==> config.mk <==
export PLATFORM = ihp-sg13g2
export DESIGN_NAME = universal_counter
export DESIGN_NICKNAME = d
export VERILOG_FILES = /design/src/rtl/universal_counter.sv
export SDC_FILE = /design/constraint.sdc
export NUM_CORES = 1
export LEC_CHECK = 0
export ABC_AREA = 1
export BUFFER_PORTS_ARGS = -buffer_cell sg13g2_buf_4
export CAP_MARGIN = 30
export CORE_AREA = 20 20 83 86
export DETAILED_ROUTE_END_ITERATION = 8
export DIE_AREA = 0 0 103 106
export SLEW_MARGIN = 15
export SYNTH_ARGS = -nofsm -noshare
export SYNTH_HDL_FRONTEND = slang
export SYNTH_SLANG_ARGS = --single-unit
==> constraint.sdc <==
create_clock -name clk -period 1.8 [get_ports clk]
set_clock_uncertainty 0.05 [all_clocks]
set_input_delay 0.18 -clock clk [delete_from_list [all_inputs] [get_ports clk]]
set_output_delay 0.18 -clock clk [all_outputs]
set_load 0.005 [all_outputs]
==> src/rtl/universal_counter.sv <==
// Modulo-MOD up/down counter with universal shift datapath.
// Ports: clk, reset (sync, active-high), enable, load, load_val, mode,
// up_dn, step, msb_in, lsb_in -> count, tc, overflow (all registered).
// Option: UNIVERSAL_COUNTER_SATURATE_EN clamps instead of wrapping.
module universal_counter #(
  parameter int WIDTH = 4,
  parameter int MOD   = 16
) (
  input  logic             clk,
  input  logic             reset,
  input  logic             enable,
  input  logic             load,
  input  logic [WIDTH-1:0] load_val,
  input  logic [1:0]       mode,
  input  logic             up_dn,
  input  logic [WIDTH-1:0] step,
  input  logic             msb_in,
  input  logic             lsb_in,
  output logic [WIDTH-1:0] count,
  output logic             tc,
  output logic             overflow
);

  localparam logic [WIDTH:0]   MODX = (WIDTH+1)'(MOD);
  // Truncates to 0 when MOD == 2**WIDTH; the
  // WIDTH-bit arithmetic below is still exact.
  localparam logic [WIDTH-1:0] MODW = WIDTH'(MOD);
  localparam logic [WIDTH-1:0] MAXV = WIDTH'(MOD - 1);

  logic [WIDTH-1:0] se;
  logic [WIDTH:0]   sum;
  logic [WIDTH-1:0] r;
  logic [WIDTH-1:0] nxt;
  logic             nxt_tc;

  always_comb begin
    se = ({1'b0, step} >= MODX) ? MAXV : step;
    sum = {1'b0, count} + {1'b0, se};
    r = mode[0] ? {count[WIDTH-2:0], lsb_in}
                : {msb_in, count[WIDTH-1:1]};
  end

  always_comb begin
    nxt    = count;
    nxt_tc = 1'b0;
    if (enable) begin
      unique case (mode)
        2'b01: begin
          if (se != '0) begin
            if (up_dn) begin
              if (sum >= MODX) begin
                nxt_tc = 1'b1;
`ifdef UNIVERSAL_COUNTER_SATURATE_EN
                nxt = MAXV;
`else
                nxt = sum[WIDTH-1:0] - MODW;
`endif
              end else begin
                nxt = sum[WIDTH-1:0];
              end
            end else begin
              if (count < se) begin
                nxt_tc = 1'b1;
`ifdef UNIVERSAL_COUNTER_SATURATE_EN
                nxt = '0;
`else
                nxt = count + MODW - se;
`endif
              end else begin
                nxt = count - se;
              end
            end
          end
        end
        2'b10, 2'b11: begin
          nxt = ({1'b0, r} >= MODX) ? r - MODW : r;
        end
        default: ;
      endcase
    end
  end

  always_ff @(posedge clk) begin
    if (reset) begin
      count    <= '0;
      tc       <= 1'b0;
      overflow <= 1'b0;
    end else if (load) begin
      count    <= ({1'b0, load_val} >= MODX)
                  ? MAXV : load_val;
      tc       <= 1'b0;
      overflow <= 1'b0;
    end else begin
      count <= nxt;
      tc    <= nxt_tc;
      if (nxt_tc) overflow <= 1'b1;
    end
  end

endmodule

==> impl_metrics.env, run 1 <==
export IMPL_status="completed"
export IMPL_rrSetupSlack_ns=0.65
export IMPL_arrival_ns=1.12
export IMPL_setup_tns_ns=0
export IMPL_syn_area_mm2=0.00107
export IMPL_core_area_mm2=0.00377
export IMPL_grt_pass1_vias=697
export IMPL_holdPathStages=2
export IMPL_clock_sinks=6
export IMPL_switchingPower_mw=0.0944
export IMPL_io_pins=23
export IMPL_cp_required_ns=1.77
export IMPL_row_count=16
export IMPL_antenna_left=0
export IMPL_crit_fanout=6
export IMPL_cts_tree="built"
export IMPL_final_nets=143
export IMPL_routed_via_count=690
export IMPL_drv_slew=0
export IMPL_hold_violations=0
export IMPL_grt_remaining_overflow=0
export IMPL_synth_commonest_cells="14 x nand2_1, 13 x o21ai_1, 12 x a21oi_1"
export IMPL_cts_resized_gates=0
export IMPL_fin_util=0.384
export IMPL_final_layout_size_suffix_gt1_frac=0.282
export IMPL_p_seq_frac=0.537
export IMPL_p_comb_frac=0.295
export IMPL_dieArea_mm2=0.0109
export IMPL_drv_cap=0
export IMPL_syn2layout_area_growth_pct=35.7
export IMPL_clockRootBuffer="buf_2"
export IMPL_metal2_length_um=1310
export IMPL_switching_share=0.254
export IMPL_yosys_register_bits=6
export IMPL_rsz0062_at_grt="no"
export IMPL_grt_usage=0.0351
export IMPL_ys_types=21
export IMPL_yosysWarnings=1
export IMPL_metal3_length_um=1230
export IMPL_min_period_over_period=0.638
export IMPL_slew_headroom=0.931
export IMPL_numCtsBuffers=3
export IMPL_intPower_mw=0.277
export IMPL_setup_ws_ns=0.651
export IMPL_synth_most_common_cell="nand2_1"
export IMPL_route_detailed_drc=0
export IMPL_r2r_cells=9
export IMPL_ctsHoldBuffers=0
export IMPL_syn_inst=94
export IMPL_clockBufferDepth=2
export IMPL_setup_worst_path_class="register to register"
export IMPL_ir_worst_vdd_uv=4360
export IMPL_port_buffers=22
export IMPL_setup_viol=0
export IMPL_ys_seq_area_frac=0.275
export IMPL_yosysTopAreaCell="dfrbpq_1"
export IMPL_grt_first_pass_wirelength_um=4190
export IMPL_chipHeight_um=106
export IMPL_start_util=0.283
export IMPL_cts_htree_levels=1
export IMPL_period_needed_ns=1.15
export IMPL_synth_top_area_share=0.275
export IMPL_drt_pass1_iter_count=4
export IMPL_routed_wirelength_um=2550
export IMPL_grt_max_degree=8
export IMPL_syn_avg_cell_area_um2=11.4
export IMPL_clk_latency_ns=0.14
export IMPL_post_cts_setup_buffer_count=0
export IMPL_synth_area_leaders="dfrbpq_1 28%, o21ai_1 11%, a21oi_1 10%"
export IMPL_synthFlopType="dfrbpq_1"
export IMPL_dr_wl_metal4_um=13
export IMPL_p_leak_nw=152
export IMPL_detailed_place_hpwl_um=2230
export IMPL_powerDensity_mw_per_mm2=256
export IMPL_p_clk_frac=0.168
export IMPL_fillers=257
export IMPL_via_per_inst=5.56
export IMPL_die_w_um=103
export IMPL_routabilityCongestion=0.536
export IMPL_path_clk_slew_ns=0.04
export IMPL_drt_initial_drc_count=37
export IMPL_fanout_violations=0
export IMPL_tightestPinTransition_ns=0.174
export IMPL_wl_per_cell_um=20.6
export IMPL_timing_fmax_mhz=870
export IMPL_hold_class="input pin to register"
export IMPL_antenna_found_initial=0
export IMPL_endpoint_kind="register"
export IMPL_preCtsSetupSlack_ns=0.667
export IMPL_taps=0
export IMPL_crit_path_start_kind="register"
export IMPL_antenna_cells=0
final cells by class:
cell class,instances,area [um^2],share of cell area
Clock buffer,3,27.2,0.0188
Inverter,14,81.6,0.0563
Multi-Input combinational cell,72,677,0.467
Sequential cell,6,294,0.203
Tie cell,6,43.5,0.0300
Timing Repair Buffer,23,327,0.225
power groups by stage:
stage | registers [mW] | logic, mW | clock network (mW)
after floorplan | 0.199 | 0.0624 | 0
after global placement | 0.201 | 0.107 | 0
after detailed placement | 0.201 | 0.109 | 0
after CTS | 0.199 | 0.110 | 0.0628
after global routing | 0.200 | 0.123 | 0.0683
final | 0.199 | 0.110 | 0.0624
registers in the layout, summed over array words and instances (netlist names):
name,cells
count,4
overflow,1
tc,1
final timing paths:
path / endpoint / startpoint
setup / recovery: count[2]$_SDFFE_PP0P_ / count[0]$_SDFFE_PP0P_
hold reg to reg: overflow$_SDFFE_PP0P_ / overflow$_SDFFE_PP0P_
hold / removal: count[3]$_SDFFE_PP0P_ / reset
setup reg to reg: count[2]$_SDFFE_PP0P_ / count[0]$_SDFFE_PP0P_
metrics by stage:
| step | total power [mW] | hold slack, ns | area [um^2] | cells |
|---|---|---|---|---|
| 6_report | 0.371 | 0.120 | 1450 | 124 |
| 5_1_grt | 0.391 | 0.120 | 1450 | 124 |
| 4_1_cts | 0.371 | 0.123 | 1450 | 124 |
| 3_5_place_dp | 0.310 | 0.248 | 1420 | 121 |
| 3_3_place_gp | 0.307 | 0.239 | 1420 | 121 |
| 2_1_floorplan | 0.261 | 0.180 | 1100 | 99 |
cell families (layout without fill, tap and decap cells):
| group | count (synthesis) | in the layout | synth area share |
|---|---|---|---|
| compound gates | 27 | 27 | 0.239 |
| xor+xnor | 3 | 3 | 0.0407 |
| buf+inv | 15 | 40 | 0.0849 |
| flops | 6 | 6 | 0.275 |
| mux | 1 | 1 | 0.0170 |
| other cells | 1 | 6 | 0.00679 |
| simple gates | 41 | 41 | 0.336 |
placed cells by master, fill, tap and decap left out, types with 2 or more instances in the layout:
cell type / instances
buf_4: 22
nand2_1: 14
o21ai_1: 13
a21oi_1: 12
inv_1: 11
nand3_1: 9
dfrbpq_1: 6
tiehi: 6
nor2_1: 5
nand2_2: 4
xnor2_1: 3
nand2b_1: 3
inv_2: 3
buf_2: 3
a21oi_2: 2
worst max-delay path, stage by stage (launching register included):
cell and delay [ns]:
dfrbpq_1 0.23, nand2b_1 0.15, nand2_2 0.06, nand2_2 0.06, o21ai_1 0.12, xnor2_1 0.13, nand2_1 0.07, nand3_1 0.05
nand2b_2 0.05, a21oi_2 0.06
per-layer routing:
layer / vias up / global-route usage / share of wire
Metal1: 369 / - / -
Metal2: 317 / 0.0864 / 0.51
Metal3: 4 / 0.0579 / 0.48
Metal4: 0 / 0 / 0.0051
Metal5: - / 0 / 0
Power figures use the tool's default switching activity.
==> inputs of run 2 (changes only) <==
==> constraint.sdc (replaced) <==
create_clock -name clk -period 1.1 [get_ports clk]
set_clock_uncertainty 0.05 [all_clocks]
set_input_delay 0.11 -clock clk [delete_from_list [all_inputs] [get_ports clk]]
set_output_delay 0.11 -clock clk [all_outputs]
set_load 0.005 [all_outputs]
==> impl_metrics.env, run 2 (same netlist as run 1, synthesis figures left out) <==
export IMPL_cts_tree="built"
export IMPL_drt_pass1_iter_count=4
export IMPL_fin_util=0.399
export IMPL_crit_fanout=3
export IMPL_hold_class="input pin to register"
export IMPL_final_cell_mix="22 x buf_4, 13 x o21ai_1, 12 x nand2_1, 11 x inv_1, 11 x a21oi_1"
export IMPL_final_layout_size_suffix_gt1_frac=0.336
export IMPL_taps=0
export IMPL_grt_max_degree=8
export IMPL_grt_usage=0.0363
export IMPL_port_buffers=22
export IMPL_cts_htree_levels=1
export IMPL_clockRootBuffer="buf_2"
export IMPL_clockBufferDepth=2
export IMPL_antenna_found_initial=0
export IMPL_fillers=275
export IMPL_io_pins=23
export IMPL_status="completed"
export IMPL_p_leak_nw=145
export IMPL_timing_fmax_mhz=942
export IMPL_routed_wirelength_um=2620
export IMPL_drv_cap=0
export IMPL_antenna_cells=0
export IMPL_powerDensity_mw_per_mm2=414
export IMPL_setup_viol=0
export IMPL_arrival_ns=1.04
export IMPL_clock_sinks=6
export IMPL_dieArea_mm2=0.0109
export IMPL_rrSetupSlack_ns=0.04
export IMPL_min_period_over_period=0.965
export IMPL_syn2layout_area_growth_pct=40.9
export IMPL_clk_latency_ns=0.15
export IMPL_wl_per_cell_um=20.5
export IMPL_r2r_cells=9
export IMPL_grt_first_pass_wirelength_um=4330
export IMPL_period_needed_ns=1.06
export IMPL_endpoint_kind="register"
export IMPL_detailed_place_hpwl_um=2160
export IMPL_slew_headroom=0.930
export IMPL_core_area_mm2=0.00377
export IMPL_path_cells="xnor2_1 -> nand2_2 -> nand2_2 -> o21ai_1 -> xnor2_1 -> nand2_1 -> nand3_1 -> nand2b_2 -> a21oi_2"
export IMPL_hold_violations=0
export IMPL_final_nets=147
export IMPL_reg2reg_from="count[1]$_SDFFE_PP0P_"
export IMPL_fanout_violations=0
export IMPL_die_w_um=103
export IMPL_setup_worst_path_class="register to register"
export IMPL_cp_required_ns=1.08
export IMPL_ctsHoldBuffers=0
export IMPL_numCtsBuffers=3
export IMPL_slowest_stage="dfrbpq_2"
export IMPL_route_detailed_drc=0
export IMPL_start_util=0.283
export IMPL_ir_worst_vdd_uv=3320
export IMPL_regToRegEndpoint="count[2]$_SDFFE_PP0P_"
export IMPL_grt_pass1_vias=750
export IMPL_dp_cells=123
export IMPL_antenna_left=0
export IMPL_crit_family="simple AND/OR/NAND/NOR gates"
export IMPL_final_common_cell="buf_4"
export IMPL_top_register="count"
export IMPL_p_total_mw=0.624
export IMPL_finalNonFillerCells=128
export IMPL_worstHoldEndpoint="count[2]$_SDFFE_PP0P_"
export IMPL_routed_via_count=672
export IMPL_tightestPinTransition_ns=0.175
export IMPL_path_clk_slew_ns=0.04
export IMPL_drv_slew=0
export IMPL_holdPathStages=2
export IMPL_crit_path_start_kind="register"
export IMPL_drt_initial_drc_count=49
export IMPL_holdCritStartpoint="reset"
export IMPL_cp_slowest_stage_delay_ns=0.20
export IMPL_reg_top3="count (4), overflow (1), tc (1)"
export IMPL_chipHeight_um=106
export IMPL_grt_remaining_overflow=0
export IMPL_via_per_inst=5.25
export IMPL_cp_buffers_inverters=0
export IMPL_routabilityCongestion=0.535
export IMPL_rsz0062_at_grt="yes"
export IMPL_row_count=16
export IMPL_largest_register_ffs=4
## run 2: changes by cell type in the layout (fill, tap and decap cells not counted), moves of 2 or more
cell      before  now
buf_1          1    5
dfrbpq_2       0    3
nand2_2        4    6
dfrbpq_1       6    3
nand2_1       14   12
## run 2: worst max-delay path by stage
stage | start | to | cells past startpoint
finish | count[1]$_SDFFE_PP0P_ | count[2]$_SDFFE_PP0P_ | 9
global route | count[1]$_SDFFE_PP0P_ | count[2]$_SDFFE_PP0P_ | 9
CTS | count[1]$_SDFFE_PP0P_ | count[3]$_SDFFE_PP0P_ | 10
detailed placement | count[1]$_SDFFE_PP0P_ | count[3]$_SDFFE_PP0P_ | 10
global placement | count[1]$_SDFFE_PP0P_ | count[2]$_SDFFE_PP0P_ | 9
floorplan | count[1]$_SDFFE_PP0P_ | count[3]$_SDFFE_PP0P_ | 11
## run 2: what timing repair did
action / 4_1_cts / 5_1_grt
setup buffers: 0 / 2
setup endpoints to repair: 0 / 4
gates resized for setup: 0 / 8
## run 2: cell type report
type / count / area (um^2) / share of cell area
clock buffer: 3 / 27.2 / 0.0181
timing repair buffer: 27 / 356 / 0.236
multi-input combinational: 72 / 699 / 0.464
inverter: 14 / 81.6 / 0.0542
sequential: 6 / 299 / 0.199
tie: 6 / 43.5 / 0.0289
## run 2: power by group
group,switching [mW],internal [mW]
registers,0.0112,0.315
logic,0.0978,0.0939
clock network,0.0526,0.0536
## run 2: per-stage QoR
| stage | hold WS, ns | setup WS [ns] | cell area, um^2 | TNS [ns] |
|---|---|---|---|---|
| 2_1_floorplan | 0.110 | 0.0996 | 1100 | 0 |
| 3_3_place_gp | 0.201 | 0.0460 | 1440 | 0 |
| 3_5_place_dp | 0.201 | 0.0389 | 1440 | 0 |
| 4_1_cts | 0.0378 | 0.0186 | 1460 | 0 |
| 5_1_grt | 0.0345 | -0.0612 | 1510 | -0.173 |
| 6_report | 0.0447 | 0.0390 | 1510 | 0 |
## run 2: layer usage
layer | vias up | track usage | wire, um
Metal1 | 378 | - | -
Metal2 | 284 | 0.0878 | 1380
Metal3 | 10 | 0.0612 | 1200
Metal4 | 0 | 0 | 36
Metal5 | - | 0 | 0
==> inputs of run 3 (changes only) <==
--- a/config.mk
+++ b/config.mk
@@ -5,7 +5,6 @@
 export SDC_FILE = /design/constraint.sdc
 export NUM_CORES = 1
 export LEC_CHECK = 0
-export ABC_AREA = 1
 export BUFFER_PORTS_ARGS = -buffer_cell sg13g2_buf_4
 export CAP_MARGIN = 30
 export CORE_AREA = 20 20 83 86
==> impl_metrics.env, run 3 <==
export IMPL_min_period_over_period=0.981
export IMPL_r2r_cells=6
export IMPL_regToRegEndpoint="count[2]$_SDFFE_PP0P_"
export IMPL_drv_slew=0
export IMPL_hold_class="input pin to register"
export IMPL_grt_usage=0.0440
export IMPL_cp_required_ns=1.05
export IMPL_dieArea_mm2=0.0109
export IMPL_antenna_cells=0
export IMPL_grt_max_degree=9
export IMPL_cts_tree="built"
export IMPL_reg_top3="count (4), overflow (1), tc (1)"
export IMPL_synth_comb_area_leader="simple AND/OR/NAND/NOR gates"
export IMPL_final_layout_size_suffix_gt1_frac=0.222
export IMPL_drt_initial_drc_count=94
export IMPL_arrival_ns=1.03
export IMPL_drt_pass1_iter_count=4
export IMPL_ys_seq_area_frac=0.192
export IMPL_syn2layout_area_growth_pct=23.0
export IMPL_synth_xor_area_frac=0.0475
export IMPL_io_pins=23
export IMPL_row_count=16
export IMPL_synth_most_common_cell="o21ai_1"
export IMPL_crit_fanout=8
export IMPL_taps=0
export IMPL_largest_register_ffs=4
export IMPL_crit_path_start_kind="register"
export IMPL_reg2reg_from="count[1]$_SDFFE_PP0P_"
export IMPL_synth_top_area_share=0.192
export IMPL_synth_compound_area_frac=0.229
export IMPL_preCtsSetupSlack_ns=-0.0330
export IMPL_grt_remaining_overflow=0
export IMPL_fin_util=0.498
export IMPL_setup_ws_ns=0.0208
export IMPL_port_buffers=22
export IMPL_timing_fmax_mhz=927
export IMPL_detailed_place_hpwl_um=2820
export IMPL_routed_via_count=892
export IMPL_yosysTopAreaCell="dfrbpq_1"
export IMPL_p_leak_nw=128
export IMPL_routabilityCongestion=0.525
export IMPL_holdPathStages=2
export IMPL_setup_viol=0
export IMPL_setup_worst_path_class="register to register"
export IMPL_top_register="count"
export IMPL_cts_htree_levels=1
export IMPL_final_nets=172
export IMPL_antenna_left=0
export IMPL_numCtsBuffers=3
export IMPL_route_detailed_drc=0
export IMPL_synthFlopType="dfrbpq_1"
export IMPL_grt_pass1_vias=883
export IMPL_tightestPinTransition_ns=0.195
export IMPL_hold_ws_ns=0.0623
export IMPL_rrSetupSlack_ns=0.02
export IMPL_ir_worst_vdd_uv=5330
export IMPL_endpoint_kind="register"
export IMPL_yosys_register_bits=6
export IMPL_fanout_violations=0
export IMPL_hold_violations=0
export IMPL_synthSimpleGateAreaFrac=0.330
export IMPL_ys_types=30
export IMPL_final_common_cell="buf_4"
export IMPL_start_util=0.405
export IMPL_chipHeight_um=106
export IMPL_core_area_mm2=0.00377
export IMPL_synth_area_leaders="dfrbpq_1 19%, mux2_1 7.1%, o21ai_1 7.1%"
export IMPL_final_cell_mix="22 x buf_4, 12 x o21ai_1, 10 x nor2_1, 8 x nor2b_1, 8 x buf_1"
export IMPL_rsz0062_at_grt="yes"
export IMPL_status="completed"
export IMPL_period_needed_ns=1.08
export IMPL_wl_per_cell_um=21.9
export IMPL_grt_first_pass_wirelength_um=5410
export IMPL_muxShareOfSynthArea=0.0713
export IMPL_worstHoldEndpoint="count[0]$_SDFFE_PP0P_"
export IMPL_drv_cap=0
export IMPL_path_clk_slew_ns=0.05
export IMPL_syn_area_mm2=0.00153
export IMPL_slew_headroom=0.922
export IMPL_via_per_inst=5.83
export IMPL_antenna_found_initial=0
export IMPL_clockBufferDepth=2
export IMPL_die_w_um=103
export IMPL_syn_avg_cell_area_um2=12.9
export IMPL_routed_wirelength_um=3350
export IMPL_yosysWarnings=1
export IMPL_holdCritStartpoint="reset"
export IMPL_clock_sinks=6
export IMPL_syn_inst=118
export IMPL_clockRootBuffer="buf_2"
export IMPL_clk_latency_ns=0.15
export IMPL_powerDensity_mw_per_mm2=370
export IMPL_synth_commonest_cells="12 x o21ai_1, 10 x nor2_1, 9 x nor2b_1"
## run 3: final cells by class
type | count | area (um^2)
fillers | 242 | 1890
multi-input cells | 98 | 1040
repair buffers | 33 | 434
flip-flops and latches | 6 | 296
tie cells | 6 | 43.5
inverters | 7 | 38.1
clock buffers | 3 | 27.2
## run 3: critical path: stages (launching register included)
cell	delay, ns
dfrbpq_2	0.21
buf_8	0.09
and2_1	0.08
o21ai_1	0.09
nand3_1	0.14
mux2_1	0.16
a221oi_1	0.12
## run 3: worst max path at each step
stage,startpoint,end,slack (ns),depth (start not counted)
5_1_grt,count[1]$_SDFFE_PP0P_,overflow$_SDFFE_PP0P_,-0.06,6
3_5_place_dp,count[1]$_SDFFE_PP0P_,count[2]$_SDFFE_PP0P_,-0.03,6
2_1_floorplan,count[1]$_SDFFE_PP0P_,count[2]$_SDFFE_PP0P_,0.12,6
6_report,count[1]$_SDFFE_PP0P_,count[2]$_SDFFE_PP0P_,0.02,6
4_1_cts,count[1]$_SDFFE_PP0P_,count[2]$_SDFFE_PP0P_,0.002,6
3_3_place_gp,count[1]$_SDFFE_PP0P_,count[2]$_SDFFE_PP0P_,-0.04,6
## run 3: logic make-up after synthesis
kind of cell,after synthesis
flip-flops,6
multiplexers,6
AO/OA/AOI/OAI,32
other,1
buffers and inverters,13
XOR/XNOR,5
AND/OR/NAND/NOR,55
## run 3: report_power, final
group	internal (mW)	switching, mW
Sequential	0.313	0.0119
Clock	0.0536	0.0524
Combinational	0.141	0.123
Total	0.508	0.187
## run 3: repair_timing
item                                    CTS  global route
setup buffers                             0             1
endpoints found under the setup margin    1             4
hold buffers                              0             0
pin swaps                                 1             2
gates resized for setup                   2             3
## run 3: metrics by stage
stage	std cells	setup TNS (ns)	total power, mW	cell area [um^2]
2_1_floorplan	123	0	0.498	1560
3_3_place_gp	149	-0.0382	0.582	1820
3_5_place_dp	149	-0.0330	0.584	1820
4_1_cts	152	0	0.693	1860
5_1_grt	153	-0.137	0.736	1880
6_report	153	0	0.696	1880
## run 3: routing by layer
metal / global-route usage / vias to the layer above / wire length (um) / part of all wire
Metal5: 0 / - / 0 / 0
Metal4: 0 / 0 / 119 / 0.036
Metal3: 0.0668 / 24 / 1410 / 0.42
Metal2: 0.117 / 379 / 1810 / 0.54
Metal1: - / 489 / - / -
